===== src/rtl/muldiv_unit.sv =====
// Multi-cycle multiply/divide unit owning HI/LO.
// Define MULDIV_EARLY_OUT_EN to let multiply exit once the multiplier is exhausted.
module muldiv_unit #(
  parameter int WIDTH = 32
) (
  input  logic             clk,
  input  logic             rst_n,
  input  logic             start,
  input  logic [5:0]       funct,
  input  logic [WIDTH-1:0] a,
  input  logic [WIDTH-1:0] b,
  output logic             busy,
  output logic             done,
  output logic [WIDTH-1:0] hi,
  output logic [WIDTH-1:0] lo,
  output logic             div_by_zero
);

  localparam int CW = $clog2(WIDTH + 1);

  typedef enum logic [1:0] {IDLE, MUL, DIV, FIX} state_t;

  state_t             state;
  logic [CW-1:0]      count;
  logic [2*WIDTH-1:0] acc;
  logic [WIDTH-1:0]   mcand;
  logic [WIDTH-1:0]   mplier;
  logic [WIDTH-1:0]   rem;
  logic [WIDTH-1:0]   quo;
  logic [WIDTH-1:0]   dvsr;
  logic [WIDTH-1:0]   dvnd;
  logic               is_div;
  logic               neg_q;
  logic               neg_r;
  logic               dbz;

  logic               sgn;
  logic               a_neg;
  logic               b_neg;
  logic [WIDTH-1:0]   a_mag;
  logic [WIDTH-1:0]   b_mag;
  logic [WIDTH:0]     sum;
  logic [WIDTH:0]     sh;
  logic [WIDTH:0]     diff;
  logic [2*WIDTH-1:0] prod;
  logic [WIDTH-1:0]   qout;
  logic [WIDTH-1:0]   rout;
  logic               mul_last;

  // Operand magnitudes, datapath step values and final sign fix-up.
  always_comb begin
    sgn   = ~funct[0];
    a_neg = sgn & a[WIDTH-1];
    b_neg = sgn & b[WIDTH-1];
    a_mag = a_neg ? -a : a;
    b_mag = b_neg ? -b : b;
    sum   = {1'b0, acc[2*WIDTH-1:WIDTH]} +
            (mplier[0] ? {1'b0, mcand} : '0);
    sh    = {rem, quo[WIDTH-1]};
    diff  = sh - {1'b0, dvsr};
    prod  = acc;
`ifdef MULDIV_EARLY_OUT_EN
    prod  = acc >> (CW'(WIDTH) - count);
    mul_last = (count == CW'(WIDTH - 1)) ||
               (mplier[WIDTH-1:1] == '0);
`else
    mul_last = (count == CW'(WIDTH - 1));
`endif
    prod  = neg_q ? -prod : prod;
    qout  = neg_q ? -quo : quo;
    rout  = neg_r ? -rem : rem;
  end

  // Control FSM with registered HI/LO, busy, done and flag.
  always_ff @(posedge clk or negedge rst_n) begin
    if (!rst_n) begin
      state       <= IDLE;
      count       <= '0;
      acc         <= '0;
      mcand       <= '0;
      mplier      <= '0;
      rem         <= '0;
      quo         <= '0;
      dvsr        <= '0;
      dvnd        <= '0;
      is_div      <= 1'b0;
      neg_q       <= 1'b0;
      neg_r       <= 1'b0;
      dbz         <= 1'b0;
      busy        <= 1'b0;
      done        <= 1'b0;
      hi          <= '0;
      lo          <= '0;
      div_by_zero <= 1'b0;
    end else begin
      done <= 1'b0;
      unique case (state)
        IDLE: begin
          if (start) begin
            case (funct)
              6'h11: hi <= a;
              6'h13: lo <= a;
              6'h18, 6'h19, 6'h1A, 6'h1B: begin
                is_div      <= funct[1];
                neg_q       <= a_neg ^ b_neg;
                neg_r       <= a_neg;
                dbz         <= funct[1] & (b == '0);
                div_by_zero <= 1'b0;
                count       <= '0;
                acc         <= '0;
                mcand       <= a_mag;
                mplier      <= b_mag;
                rem         <= '0;
                quo         <= a_mag;
                dvsr        <= b_mag;
                dvnd        <= a;
                busy        <= 1'b1;
                state       <= funct[1] ? DIV : MUL;
              end
              default: ;
            endcase
          end
        end
        MUL: begin
          acc    <= {sum, acc[WIDTH-1:1]};
          mplier <= mplier >> 1;
          count  <= count + 1'b1;
          if (mul_last) state <= FIX;
        end
        DIV: begin
          if (!diff[WIDTH]) begin
            rem <= diff[WIDTH-1:0];
            quo <= {quo[WIDTH-2:0], 1'b1};
          end else begin
            rem <= sh[WIDTH-1:0];
            quo <= {quo[WIDTH-2:0], 1'b0};
          end
          count <= count + 1'b1;
          if (count == CW'(WIDTH - 1)) state <= FIX;
        end
        FIX: begin
          if (is_div && dbz) begin
            hi          <= dvnd;
            lo          <= '1;
            div_by_zero <= 1'b1;
          end else if (is_div) begin
            hi <= rout;
            lo <= qout;
          end else begin
            {hi, lo} <= prod;
          end
          done  <= 1'b1;
          busy  <= 1'b0;
          state <= IDLE;
        end
        default: state <= IDLE;
      endcase
    end
  end

endmodule

===== config.mk =====
export PLATFORM = ihp-sg13g2
export DESIGN_NAME = muldiv_unit
export DESIGN_NICKNAME = d
export VERILOG_FILES = /design/src/rtl/muldiv_unit.sv
export SDC_FILE = /design/constraint.sdc
export NUM_CORES = 1
export LEC_CHECK = 0
export ABC_AREA = 1
export BUFFER_PORTS_ARGS = -buffer_cell sg13g2_buf_2
export CORE_ASPECT_RATIO = 1.2
export CORE_MARGIN = 22
export CORE_UTILIZATION = 33
export DETAILED_ROUTE_END_ITERATION = 12
export PLACE_DENSITY_LB_ADDON = 0.3
export SLEW_MARGIN = 20
export SYNTH_ARGS = -nofsm -noshare
export SYNTH_HDL_FRONTEND = slang
export SYNTH_SLANG_ARGS = --single-unit

===== constraint.sdc =====
create_clock -name clk -period 5.3 [get_ports clk]
set_input_delay 0.265 -clock clk [delete_from_list [all_inputs] [get_ports clk]]
set_output_delay 0.265 -clock clk [all_outputs]
set_load 0.02 [all_outputs]

-- After elaboration in Yosys (flattened, before gate mapping)
Cells that the tools add are included.
Widths: inputs -> output; s select.
- register bits: 335
- input port bits: 73
- output and inout port bits: 67
- word-level logic and storage cells: 111
- add/subtract/negate cells: 8
- equality and inequality tests: 16
- muxes and demuxes: 46
- bitwise logic cells: 5
- reductions and logical operators: 18
- operator list (cell ; number):
    $mux 32 ; 20
    $pmux 32 s2 ; 5
    $mux 64 ; 3
    $neg 32->32 ; 4
    $pmux 64 s2 ; 1
    $neg 64->64 ; 1
    $eq 6x5->1 const B ; 7
    $add 32x32->33 ; 1
    $sub 33x32->33 ; 1
    $logic_not 32->1 ; 1
    $reduce_and 3->1 ; 8
    $mux 6 ; 2
    $pmux 6 s2 ; 1
    $mux 2 ; 4
    $ne 2x1->1 const B ; 4
    $reduce_bool 2->1 ; 4
    $mux 1 ; 7
    $add 6x1->6 const B ; 1
    $pmux 2 s3 ; 1
    $eq 2x2->1 const B ; 2
    $ne 2x2->1 const B ; 2
    $pmux 1 s2 ; 2
    $reduce_and 4->1 ; 1
    $reduce_or 4->1 ; 1
    other kinds (7) ; 9

-- Logic depth before layout (Yosys ltp)
Gate-level depths: netlist of run 1.
- word-level depth: 6
- depth in mapped cells: 42
- mapped depth without buffers: 40

-- Worst setup path after synthesis of run 1
Ideal clock, no wire load.
- path kind: flip-flop to flip-flop
- start: reg acc[1]
- end: reg hi[24]
- data arrival time: 3.289 ns
- required time: 5.182 ns
- path slack: 1.893 ns
- stages on the path, launching flop included: 42
- buffers on the path: 1
- cell sequence: dfrbpq_1 > buf_8 > nor2_2 > nand3_1 > nor2_2 > nand2_2 > nor2_2 > nand3_1 > nor2_2 > nand2_2 > nor2_2 > nand2_2 > nor2_2 > inv_2 > nor2_2 > nand2_2 > nor2_2 > nand2_2 > [... 6 more ...] > nor2_2 > nand3_1 > nor2_2 > nand2_2 > nor2_2 > nand2_2 > nor2_2 > nand2_2 > o21ai_1 > nand2_2 > nor3_2 > inv_1 > nand2_2 > nand3_1 > nand2_2 > nand2_2 > nand2_2 > nand2_2
- word-level cells in the longest chain between the ends: 5
- RTL lines (item ; line ; RTL):
    from (decl) ; 25 ; logic [2*WIDTH-1:0] acc;
    from (signal assigned) ; 125 ; acc <= {sum, acc[WIDTH-1:1]};
    $neg 64->64 ; 69 ; prod = neg_q ? -prod : prod;
    $mux 64 ; 69 ;
    $mux 32 ; 146 ; end else if (is_div) begin
    $mux 32 ; 142 ; if (is_div && dbz) begin
    $pmux 32 s2 ; 97 ; unique case (state)
    to (signal assigned) ; 143 ; hi <= dvnd;
    to (signal assigned) ; 147 ; hi <= rout;
    to (signal assigned) ; 150 ; {hi, lo} <= prod;
    to (decl) ; 14 ; output logic [WIDTH-1:0] hi,
Every way passes these cells.
A chain may end at the register's enable or synchronous reset.

-- Worst setup path in the final report of run 1
- start: reg acc[1]
- end: reg hi[26]
Same word-level chain as after synthesis.

==> results of run 1 <==
## layout make-up
cell class,instances,area (um^2),area share
Multi-Input combinational cell,2064,18500,0.437
Sequential cell,334,16400,0.386
Timing Repair Buffer,376,2990,0.0705
Clock buffer,57,2590,0.0610
Inverter,349,1910,0.0451
Clock inverter,1,7.26,0.000171
## critical path: cells and delay by family (launching register included)
family / cells / cell delay (ns)
flip-flops: 1 / 0.20
AND/OR/NAND/NOR: 32 / 3.44
AO/OA/AOI/OAI: 2 / 0.19
XOR/XNOR: 1 / 0.12
buffers and inverters: 2 / 0.08
## Yosys cell counts
master	instances
and2_1	3
or3_1	1
a21oi_1	268
nand2_2	17
nor2_2	17
buf_8	2
nor3_2	2
nand3_1	207
a21o_1	36
or2_1	3
mux2_1	7
nor3_1	50
a221oi_1	6
buf_1	208
nand2_1	491
inv_1	343
buf_2	2
nand3b_1	59
nand2b_1	46
o21ai_1	378
nand4_1	7
a22oi_1	109
xnor2_1	60
inv_2	6
nor2b_1	28
dfrbpq_1	334
nor2_1	246
xor2_1	17
nor4_1	6
## state kept, by name, indices dropped and copies added (netlist names), 6 cells and up
register / count
dvnd: 31
count: 6
quo: 32
dvsr: 32
rem: 32
mcand: 32
lo: 32
hi: 32
acc: 64
mplier: 32
## routing by layer
layer	wire length [um]	share of wire	track usage	up-vias
Metal5	57	0.00059	0	-
Metal4	2450	0.025	0.000282	11
Metal3	48900	0.51	0.153	376
Metal2	45100	0.47	0.182	9117
Metal1	-	-	-	10500
## power groups by stage
stage | sequential [mW] | combinational [mW] | clock, mW
floorplan | 5.18 | 3.36 | 0
global placement | 5.27 | 4.76 | 0
detailed placement | 5.26 | 4.79 | 0
CTS | 5.24 | 4.81 | 2.38
global route | 5.33 | 5.41 | 2.48
finish | 5.24 | 4.81 | 2.37
## placed cells by master, fill, tap and decap left out, types with 57 or more instances in the layout
cell / count
buf_16: 57
nand2_1: 491
inv_1: 343
nand3b_1: 59
nand3_1: 207
nor2_1: 246
a22oi_1: 109
buf_2: 140
xnor2_1: 60
dfrbpq_1: 334
o21ai_1: 378
a21oi_1: 268
buf_1: 235
## kinds of logic (layout without fill, tap and decap cells)
group / Yosys count / after routing / synth area share
compound gates: 797 / 797 / 0.198
xor+xnor: 77 / 77 / 0.0291
mux: 7 / 7 / 0.00331
flops: 334 / 334 / 0.426
simple gates: 1183 / 1183 / 0.253
buf+inv: 561 / 783 / 0.0908
## worst paths after layout
check,from,cells after the start,slack [ns],end
setup / recovery,acc[1]$_DFFE_PN0P_,37,1.12,hi[26]$_DFFE_PN0P_
hold / removal,a[2],3,0.19,dvnd[2]$_DFFE_PN0P_
setup reg to reg,acc[1]$_DFFE_PN0P_,37,1.12,hi[26]$_DFFE_PN0P_
hold reg to reg,count[4]$_DFFE_PN0P_,2,0.29,count[4]$_DFFE_PN0P_
max in group asynchronous,rst_n,6,3.67,acc[21]$_DFFE_PN0P_
min in group asynchronous,rst_n,1,0.27,rem[0]$_DFFE_PN0P_
==> qor.txt, run 1 <==
Yosys top cell area share: 0.426
CP arrival: 4.35 ns
worst rel slew slack: 0.778
fmax: 239 MHz
Synth cell types: 29
Die Ht: 418 um
worst path required time: 5.47 ns
Yosys reg bits: 334
Remaining Overflow, GRT: 0
Inst Count DP: 3123
switching power: 4.43 mW
Sw Share: 0.357
nets@finish: 3249
max-fanout violation count: 0
Final WS setup: 1.12 ns
DIE AREA: 148000 um^2
Total GRT Usage: 0.0834
first-pass GRT wire length: 144000 um
tapcell count: 0
Fin Setup TNS: 0 ns
Clock power frac: 0.191
CTS Hold Bufs: 0
CTS tree: built
via count: 20000
vias in the first global route: 20000
worst hold path type: input pin to flip-flop
CP max stage cell: nand3_1
initial antenna violation count: 2
area of the mapped netlist: 38400 um^2
Final Power: 12.4 mW
period utilization: 0.790
Skew-Pair Late Insertion Delay: 0.29 ns
CTS Buffer Depth: 3
post-route ant nets: 0
Final Setup Violations: 0
H-tree levels: 3
final instance area: 42400 um^2
Final Max Tran Viols: 0
most used cell, CP: nor2_2
largest net degree at the start of global routing: 9
Non-Filler Instances: 3181
synth warn: 1
Num CTS Buffers: 51
Worst setup EP type: flip-flop
postcts setup bufs: 0
final cell utilization of the core: 0.368
drt wl/cell: 30.3 um
clock transition at the registers of the reported paths: 0.03 ns
CP peak stage delay: 0.21 ns
PwrDens: 293 nW/um^2
WS Path Type: flip-flop to flip-flop
Cell Int Power: 7.98 mW
Resize count post-CTS: 0
minimum clock period: 4.18 ns
hold_ws: 0.193 ns
Post-Place Worst Slack: 1.19 ns
register area share after synthesis: 0.426
Comb power frac: 0.388
Flop pwr share: 0.422
placed cell area: 39800 um^2
gpl congestion: 0.527
ant diodes: 0
Core ar.: 115000 um^2
# IOs: 140
Syn Nets: 3032
mean area per synthesized cell: 13.0 um^2
P_leak: 4720 nW
max_cap viols: 0
clk root buf: buf_16
drt pass-1 iters: 5
RSZ-0062 raised after global routing: no
num rows: 98
Routed WL: 96400 um
Starting Density: 0.333
die width: 355 um
worst slew pin tran: 0.556 ns
largest cells by area after synthesis: dfrbpq_1 (43%), nand2_1 (9.3%), o21ai_1 (8.9%), a21oi_1 (6.3%), nand3_1 (4.9%)
Sink Count: 334
Filler Cells Inserted: 7575
Vias/cell: 6.28
# DRC: 0
PortBufs: 139
Fin. Hold Viols: 0
Final Skew: 0.0105 ns
cells after synthesis: 2959
half-perimeter wire length after placement: 78500 um
CP max FO: 6
Area Growth Syn to Fin: 10.4%
status: completed
Iteration-0 DRC Markers: 983
Max VDD drop: 9590 uV
area leader, netlist: dfrbpq_1
fraction of layout instances using a drive strength above 1: 0.0758
startpoint types: flip-flop
Note: power is estimated with default switching activity, not from simulation.
==> run 2, diff against run 1 <==
- clock period: 5.3 -> 4 ns (I/O delays scaled with it)
==> run 2 against run 1 <==
Net effect: wire length increased by 1.4%; cell area rose by 1.1%; sequential power is 33% higher; cell count rose by 1.6%; critical path type unchanged.
==> qor.txt, run 2 (synthesis gave the netlist of run 1 again) <==
# DRC: 0 (unchanged)
Vias/cell: 6.19 (-1.4%)
Fin. Hold Viols: 0 (unchanged)
# IOs: 140 (unchanged)
Worst setup EP type: flip-flop
worst hold stages: 3 (unchanged)
fraction of layout instances using a drive strength above 1: 0.0798 (+0.00404)
worst rel slew slack: 0.796 (+0.0171)
H-tree levels: 3 (unchanged)
worst slew pin tran: 0.513 ns (-0.0429 ns)
Iteration-0 DRC Markers: 923 (-6.1%)
Buf/Inv on CP: 4 (+2)
drt wl/cell: 30.2 um (-0.26%)
minimum clock period: 3.69 ns (-0.498 ns)
drt pass-1 iters: 5 (unchanged)
Filler Cells Inserted: 7569 (-0.079%)
gpl congestion: 0.528 (about the same)
delay-heaviest family, CP: simple AND/OR/NAND/NOR gates
max_cap viols: 0 (unchanged)
CP max FO: 4 (-2)
half-perimeter wire length after placement: 79500 um (+1.2%)
num rows: 98 (unchanged)
most used cell, CP: nor2_2
post-route ant nets: 0 (unchanged)
register with the highest flop count: acc
PortBufs: 139 (unchanged)
Final Power: 16.9 mW (+36%)
hold_ws: 0.130 ns (-0.0638 ns)
max-fanout violation count: 0 (unchanged)
Die Ht: 418 um (unchanged)
Remaining Overflow, GRT: 0 (unchanged)
Fin Setup TNS: 0 ns (unchanged)
ant diodes: 0 (unchanged)
PwrDens: 395 nW/um^2 (+35%)
vias in the first global route: 20000 (+0.035%)
Starting Density: 0.333 (unchanged)
tapcell count: 0 (unchanged)
fmax: 271 MHz (+13%)
first-pass GRT wire length: 145000 um (+0.48%)
initial antenna violation count: 2 (unchanged)
status: completed
WP depth: 39 (+5.4%)
Core ar.: 115000 um^2 (unchanged)
Total GRT Usage: 0.0842 (+0.000830)
most frequent cells in the layout: nand2_1 (485), o21ai_1 (378), inv_1 (343), dfrbpq_1 (334), buf_1 (283)
commonest non-fill, non-tap cell in the layout: nand2_1
die width: 355 um (unchanged)
DIE AREA: 148000 um^2 (unchanged)
CP peak stage delay: 0.20 ns (about the same)
worst path required time: 4.16 ns (-1.31 ns)
WS Path Type: flip-flop to flip-flop
Sink Count: 334 (unchanged)
worst hold path type: input pin to flip-flop
via count: 20000 (+0.22%)
CTS tree: built
nets@finish: 3301 (+1.6%)
largest net degree at the start of global routing: 9 (unchanged)
Area Growth Syn to Fin: 11.6%
CP arrival: 3.85 ns (-0.50 ns)
Skew-Pair Late Insertion Delay: 0.29 ns (about the same)
P_leak: 4690 nW (-0.74%)
clk root buf: buf_16
Max VDD drop: 15400 uV (+60%)
cells on worst reg2reg path: 39 (+5.4%)
CP max stage cell: dfrbpq_1
startpoint types: flip-flop
period utilization: 0.922 (+0.132)
Num CTS Buffers: 51 (unchanged)
max FFs per register: 64 (unchanged)
Final Skew: 0.00767 ns (-0.00282 ns)
Routed WL: 97800 um (+1.4%)
CTS Buffer Depth: 3 (unchanged)
Final Setup Violations: 0 (unchanged)
Final Max Tran Viols: 0 (unchanged)
clock transition at the registers of the reported paths: 0.03 ns (about the same)
[run 2: worst min-delay path: stages]
cell and delay (ns):
buf_2 0.07, inv_1 0.05, o21ai_1 0.06
[run 2: per-stage QoR]
step | util | std cells | instance area, um^2 | setup slack [ns]
final | 0.372 | 3233 | 42900 | 0.313
after global routing | 0.372 | 3233 | 42900 | -0.0230
after CTS | 0.370 | 3207 | 42600 | 0.175
after detailed placement | 0.347 | 3149 | 40000 | 0.201
after global placement | 0.347 | 3149 | 40000 | 0.286
after floorplan | - | 2959 | 38400 | 0.593
[run 2: metal layers]
metal / GRT usage / routed length, um / up-vias
Metal1: - / - / 10600
Metal3: 0.155 / 49200 / 382
Metal4: 0.000507 / 2830 / 10
Metal5: 0 / 103 / -
Metal2: 0.183 / 45700 / 9046
[run 2: worst paths after layout]
path	from	endpoint	slack, ns
max reg2reg	acc[1]$_DFFE_PN0P_	hi[28]$_DFFE_PN0P_	0.31
min reg2reg	count[4]$_DFFE_PN0P_	count[4]$_DFFE_PN0P_	0.28
min	a[2]	dvnd[2]$_DFFE_PN0P_	0.13
min in group asynchronous	rst_n	hi[1]$_DFFE_PN0P_	0.18
max	acc[1]$_DFFE_PN0P_	hi[28]$_DFFE_PN0P_	0.31
max in group asynchronous	rst_n	lo[20]$_DFFE_PN0P_	2.68
[run 2: area by class of cell]
cell class	instances	area, um^2	share of cell area
Sequential cell	334	16400	0.382
Inverter	349	1910	0.0446
Multi-Input combinational cell	2064	18600	0.434
Clock inverter	1	7.26	0.000169
Clock buffer	57	2590	0.0603
Timing Repair Buffer	428	3390	0.0791
[run 2: report_power, final]
part / switching, mW / internal (mW)
Clock: 1.06 / 2.07
Sequential: 0.611 / 6.34
Combinational: 4.36 / 2.47
Total: 6.02 / 10.9
[run 2: repair_timing]
item	in CTS	in global routing
resized for setup	0	15
setup buffers	0	26
endpoints found under the setup margin	0	20
hold buffers	0	0
==> run 3, diff against run 2 <==
- GPL_TIMING_DRIVEN: default -> 0
==> run 3 against run 2 <==
Net effect: the flow now finishes with violations (setup timing); sequential power fell by 2%; fmax fell by 10%; sequential share of layout area fell by 1.5 points; clock power rose by 1%.
==> qor.txt, run 3 (synthesis gave the netlist of run 1 again) <==
Filler Cells Inserted: 7497 (-0.95%)
largest net degree at the start of global routing: 9 (unchanged)
initial antenna violation count: 2 (unchanged)
DIE AREA: 148000 um^2 (unchanged)
Fin. Hold Viols: 0 (unchanged)
Skew-Pair Late Insertion Delay: 0.29 ns (about the same)
max_cap viols: 0 (unchanged)
Iteration-0 DRC Markers: 1742 (+89%)
FF-to-FF Start: acc[0]$_DFFE_PN0P_
Final Setup Violations: 5 (+5)
status: finished, violations left
register with the highest flop count: acc
uppermost layer routed: Metal5
Max VDD drop: 11800 uV (-23%)
WS Path Type: flip-flop to flip-flop
Inst Count DP: 3270 (+3.8%)
Vias/cell: 6.69 (+8.1%)
final cell utilization of the core: 0.387 (+0.0148)
Metal4 wire length: 11900 um (+320%)
Worst setup EP type: flip-flop
Routed WL: 129000 um (+32%)
Starting Density: 0.333 (unchanged)
vias in the first global route: 21300 (+6.5%)
Remaining Overflow, GRT: 0 (unchanged)
# DRC: 0 (unchanged)
CP max stage cell: dfrbpq_2
first-pass GRT wire length: 177000 um (+23%)
startpoint types: flip-flop
Sink Count: 334 (unchanged)
P_leak: 4600 nW (-1.8%)
worst slew pin tran: 0.529 ns (+0.0169 ns)
Metal3 WL: 60700 um (+23%)
max FFs per register: 64 (unchanged)
tapcell count: 0 (unchanged)
Total GRT Usage: 0.109 (+0.0252)
worst path required time: 4.16 ns (about the same)
period utilization: 1.03 (+0.104)
worst rel slew slack: 0.789 (-0.00672)
via count: 23000 (+15%)
Metal2 WL: 55000 um (+20%)
CP peak stage delay: 0.18 ns (-0.02 ns)
die width: 355 um (unchanged)
Area Growth Syn to Fin: 16.0%
failing checks: setup timing
Post-Place Worst Slack: -0.608 ns (-0.809 ns)
Num CTS Buffers: 51 (unchanged)
Final WS setup: -0.104 ns (-0.417 ns)
Crit. Startpoint: acc[0]$_DFFE_PN0P_
clock transition at the registers of the reported paths: 0.03 ns (about the same)
most frequent cells in the layout: buf_1 (498), nand2_1 (477), o21ai_1 (378), inv_1 (339), dfrbpq_1 (332)
drt wl/cell: 37.5 um (+24%)
start point of the worst hold path: b[0]
drt pass-1 iters: 5 (unchanged)
commonest non-fill, non-tap cell in the layout: buf_1
Core ar.: 115000 um^2 (unchanged)
# IOs: 140 (unchanged)
gpl congestion: 0.535 (+1.4%)
most used cell, CP: buf_1
post-route ant nets: 0 (unchanged)
Final Power: 19.0 mW (+12%)
fmax: 244 MHz (-10%)
CP max FO: 4 (unchanged)
Non-Filler Instances: 3445 (+6.6%)
clk root buf: buf_16
H-tree levels: 3 (unchanged)
CP arrival: 4.26 ns (+0.41 ns)
CTS tree: built
fraction of layout instances using a drive strength above 1: 0.0839 (+0.00409)
PortBufs: 124 (-11%)
max-fanout violation count: 0 (unchanged)
Die Ht: 418 um (unchanged)
RSZ-0062 raised after global routing: yes
PwrDens: 427 nW/um^2 (+8.2%)
worst hold path type: input pin to flip-flop
ant diodes: 0 (unchanged)
half-perimeter wire length after placement: 104000 um (+31%)
CTS Buffer Depth: 3 (unchanged)
nets@finish: 3513 (+6.4%)
minimum clock period: 4.10 ns (+0.417 ns)
num rows: 98 (unchanged)
Final Skew: 0.00904 ns (+0.00137 ns)
Fin Setup TNS: -0.255 ns (-0.255 ns)
Final Max Tran Viols: 0 (unchanged)
run 3: where the power goes:
part / internal, mW / switching (mW) / total [mW]
registers: 6.34 / 0.473 / 6.81
logic: 3.30 / 5.74 / 9.04
clock network: 2.07 / 1.09 / 3.17
run 3: routing by layer:
metal / GRT usage / vias up
Metal4: 0.0106 / 85
Metal3: 0.188 / 1214
Metal5: 0.00297 / -
Metal2: 0.242 / 10700
Metal1: - / 11000
run 3: repair_timing:
item                                    4_1_cts  5_1_grt
endpoints found under the setup margin       22       72
hold buffers                                  0        0
setup buffers                                29       96
pin swaps                                    14       47
gates resized for setup                       7       51
run 3: per-stage QoR:
step                      hold slack (ns)  instance area, um^2
after global routing               0.0952                44600
after global placement              0.272                39500
after detailed placement            0.278                40900
final                               0.140                44600
after CTS                          0.0747                43700
after floorplan                     0.261                38400
run 3: path summary, 6_finish.rpt:
| check | endpoint | slack, ns | depth (start not counted) |
|---|---|---|---|
| max in group asynchronous | acc[44]$_DFFE_PN0P_ | 2.53 | 6 |
| hold / removal | dvsr[0]$_DFFE_PN0P_ | 0.14 | 3 |
| setup reg to reg | lo[19]$_DFFE_PN0P_ | -0.10 | 49 |
| setup / recovery | lo[19]$_DFFE_PN0P_ | -0.10 | 49 |
| min in group asynchronous | quo[3]$_DFFE_PN0P_ | 0.51 | 3 |
| hold reg to reg | count[4]$_DFFE_PN0P_ | 0.28 | 2 |
run 3: cell type report:
type	count	area [um^2]	area share
multi-input combinational	2064	18700	0.420
clock inverter	1	7.26	0.000163
timing repair buffer	430	3420	0.0767
inverter	349	1920	0.0431
clock buffer	57	2590	0.0580
buffer	210	1540	0.0347
sequential	334	16400	0.367
run 3: critical path, delay by kind of cell, from the launching register on:
| family | cells | cell delay (ns) |
|---|---|---|
| DFF | 1 | 0.18 |
| buffers and inverters | 29 | 1.98 |
| and+or+nand+nor | 17 | 1.59 |
| AOI/OAI and AO/OA | 3 | 0.23 |
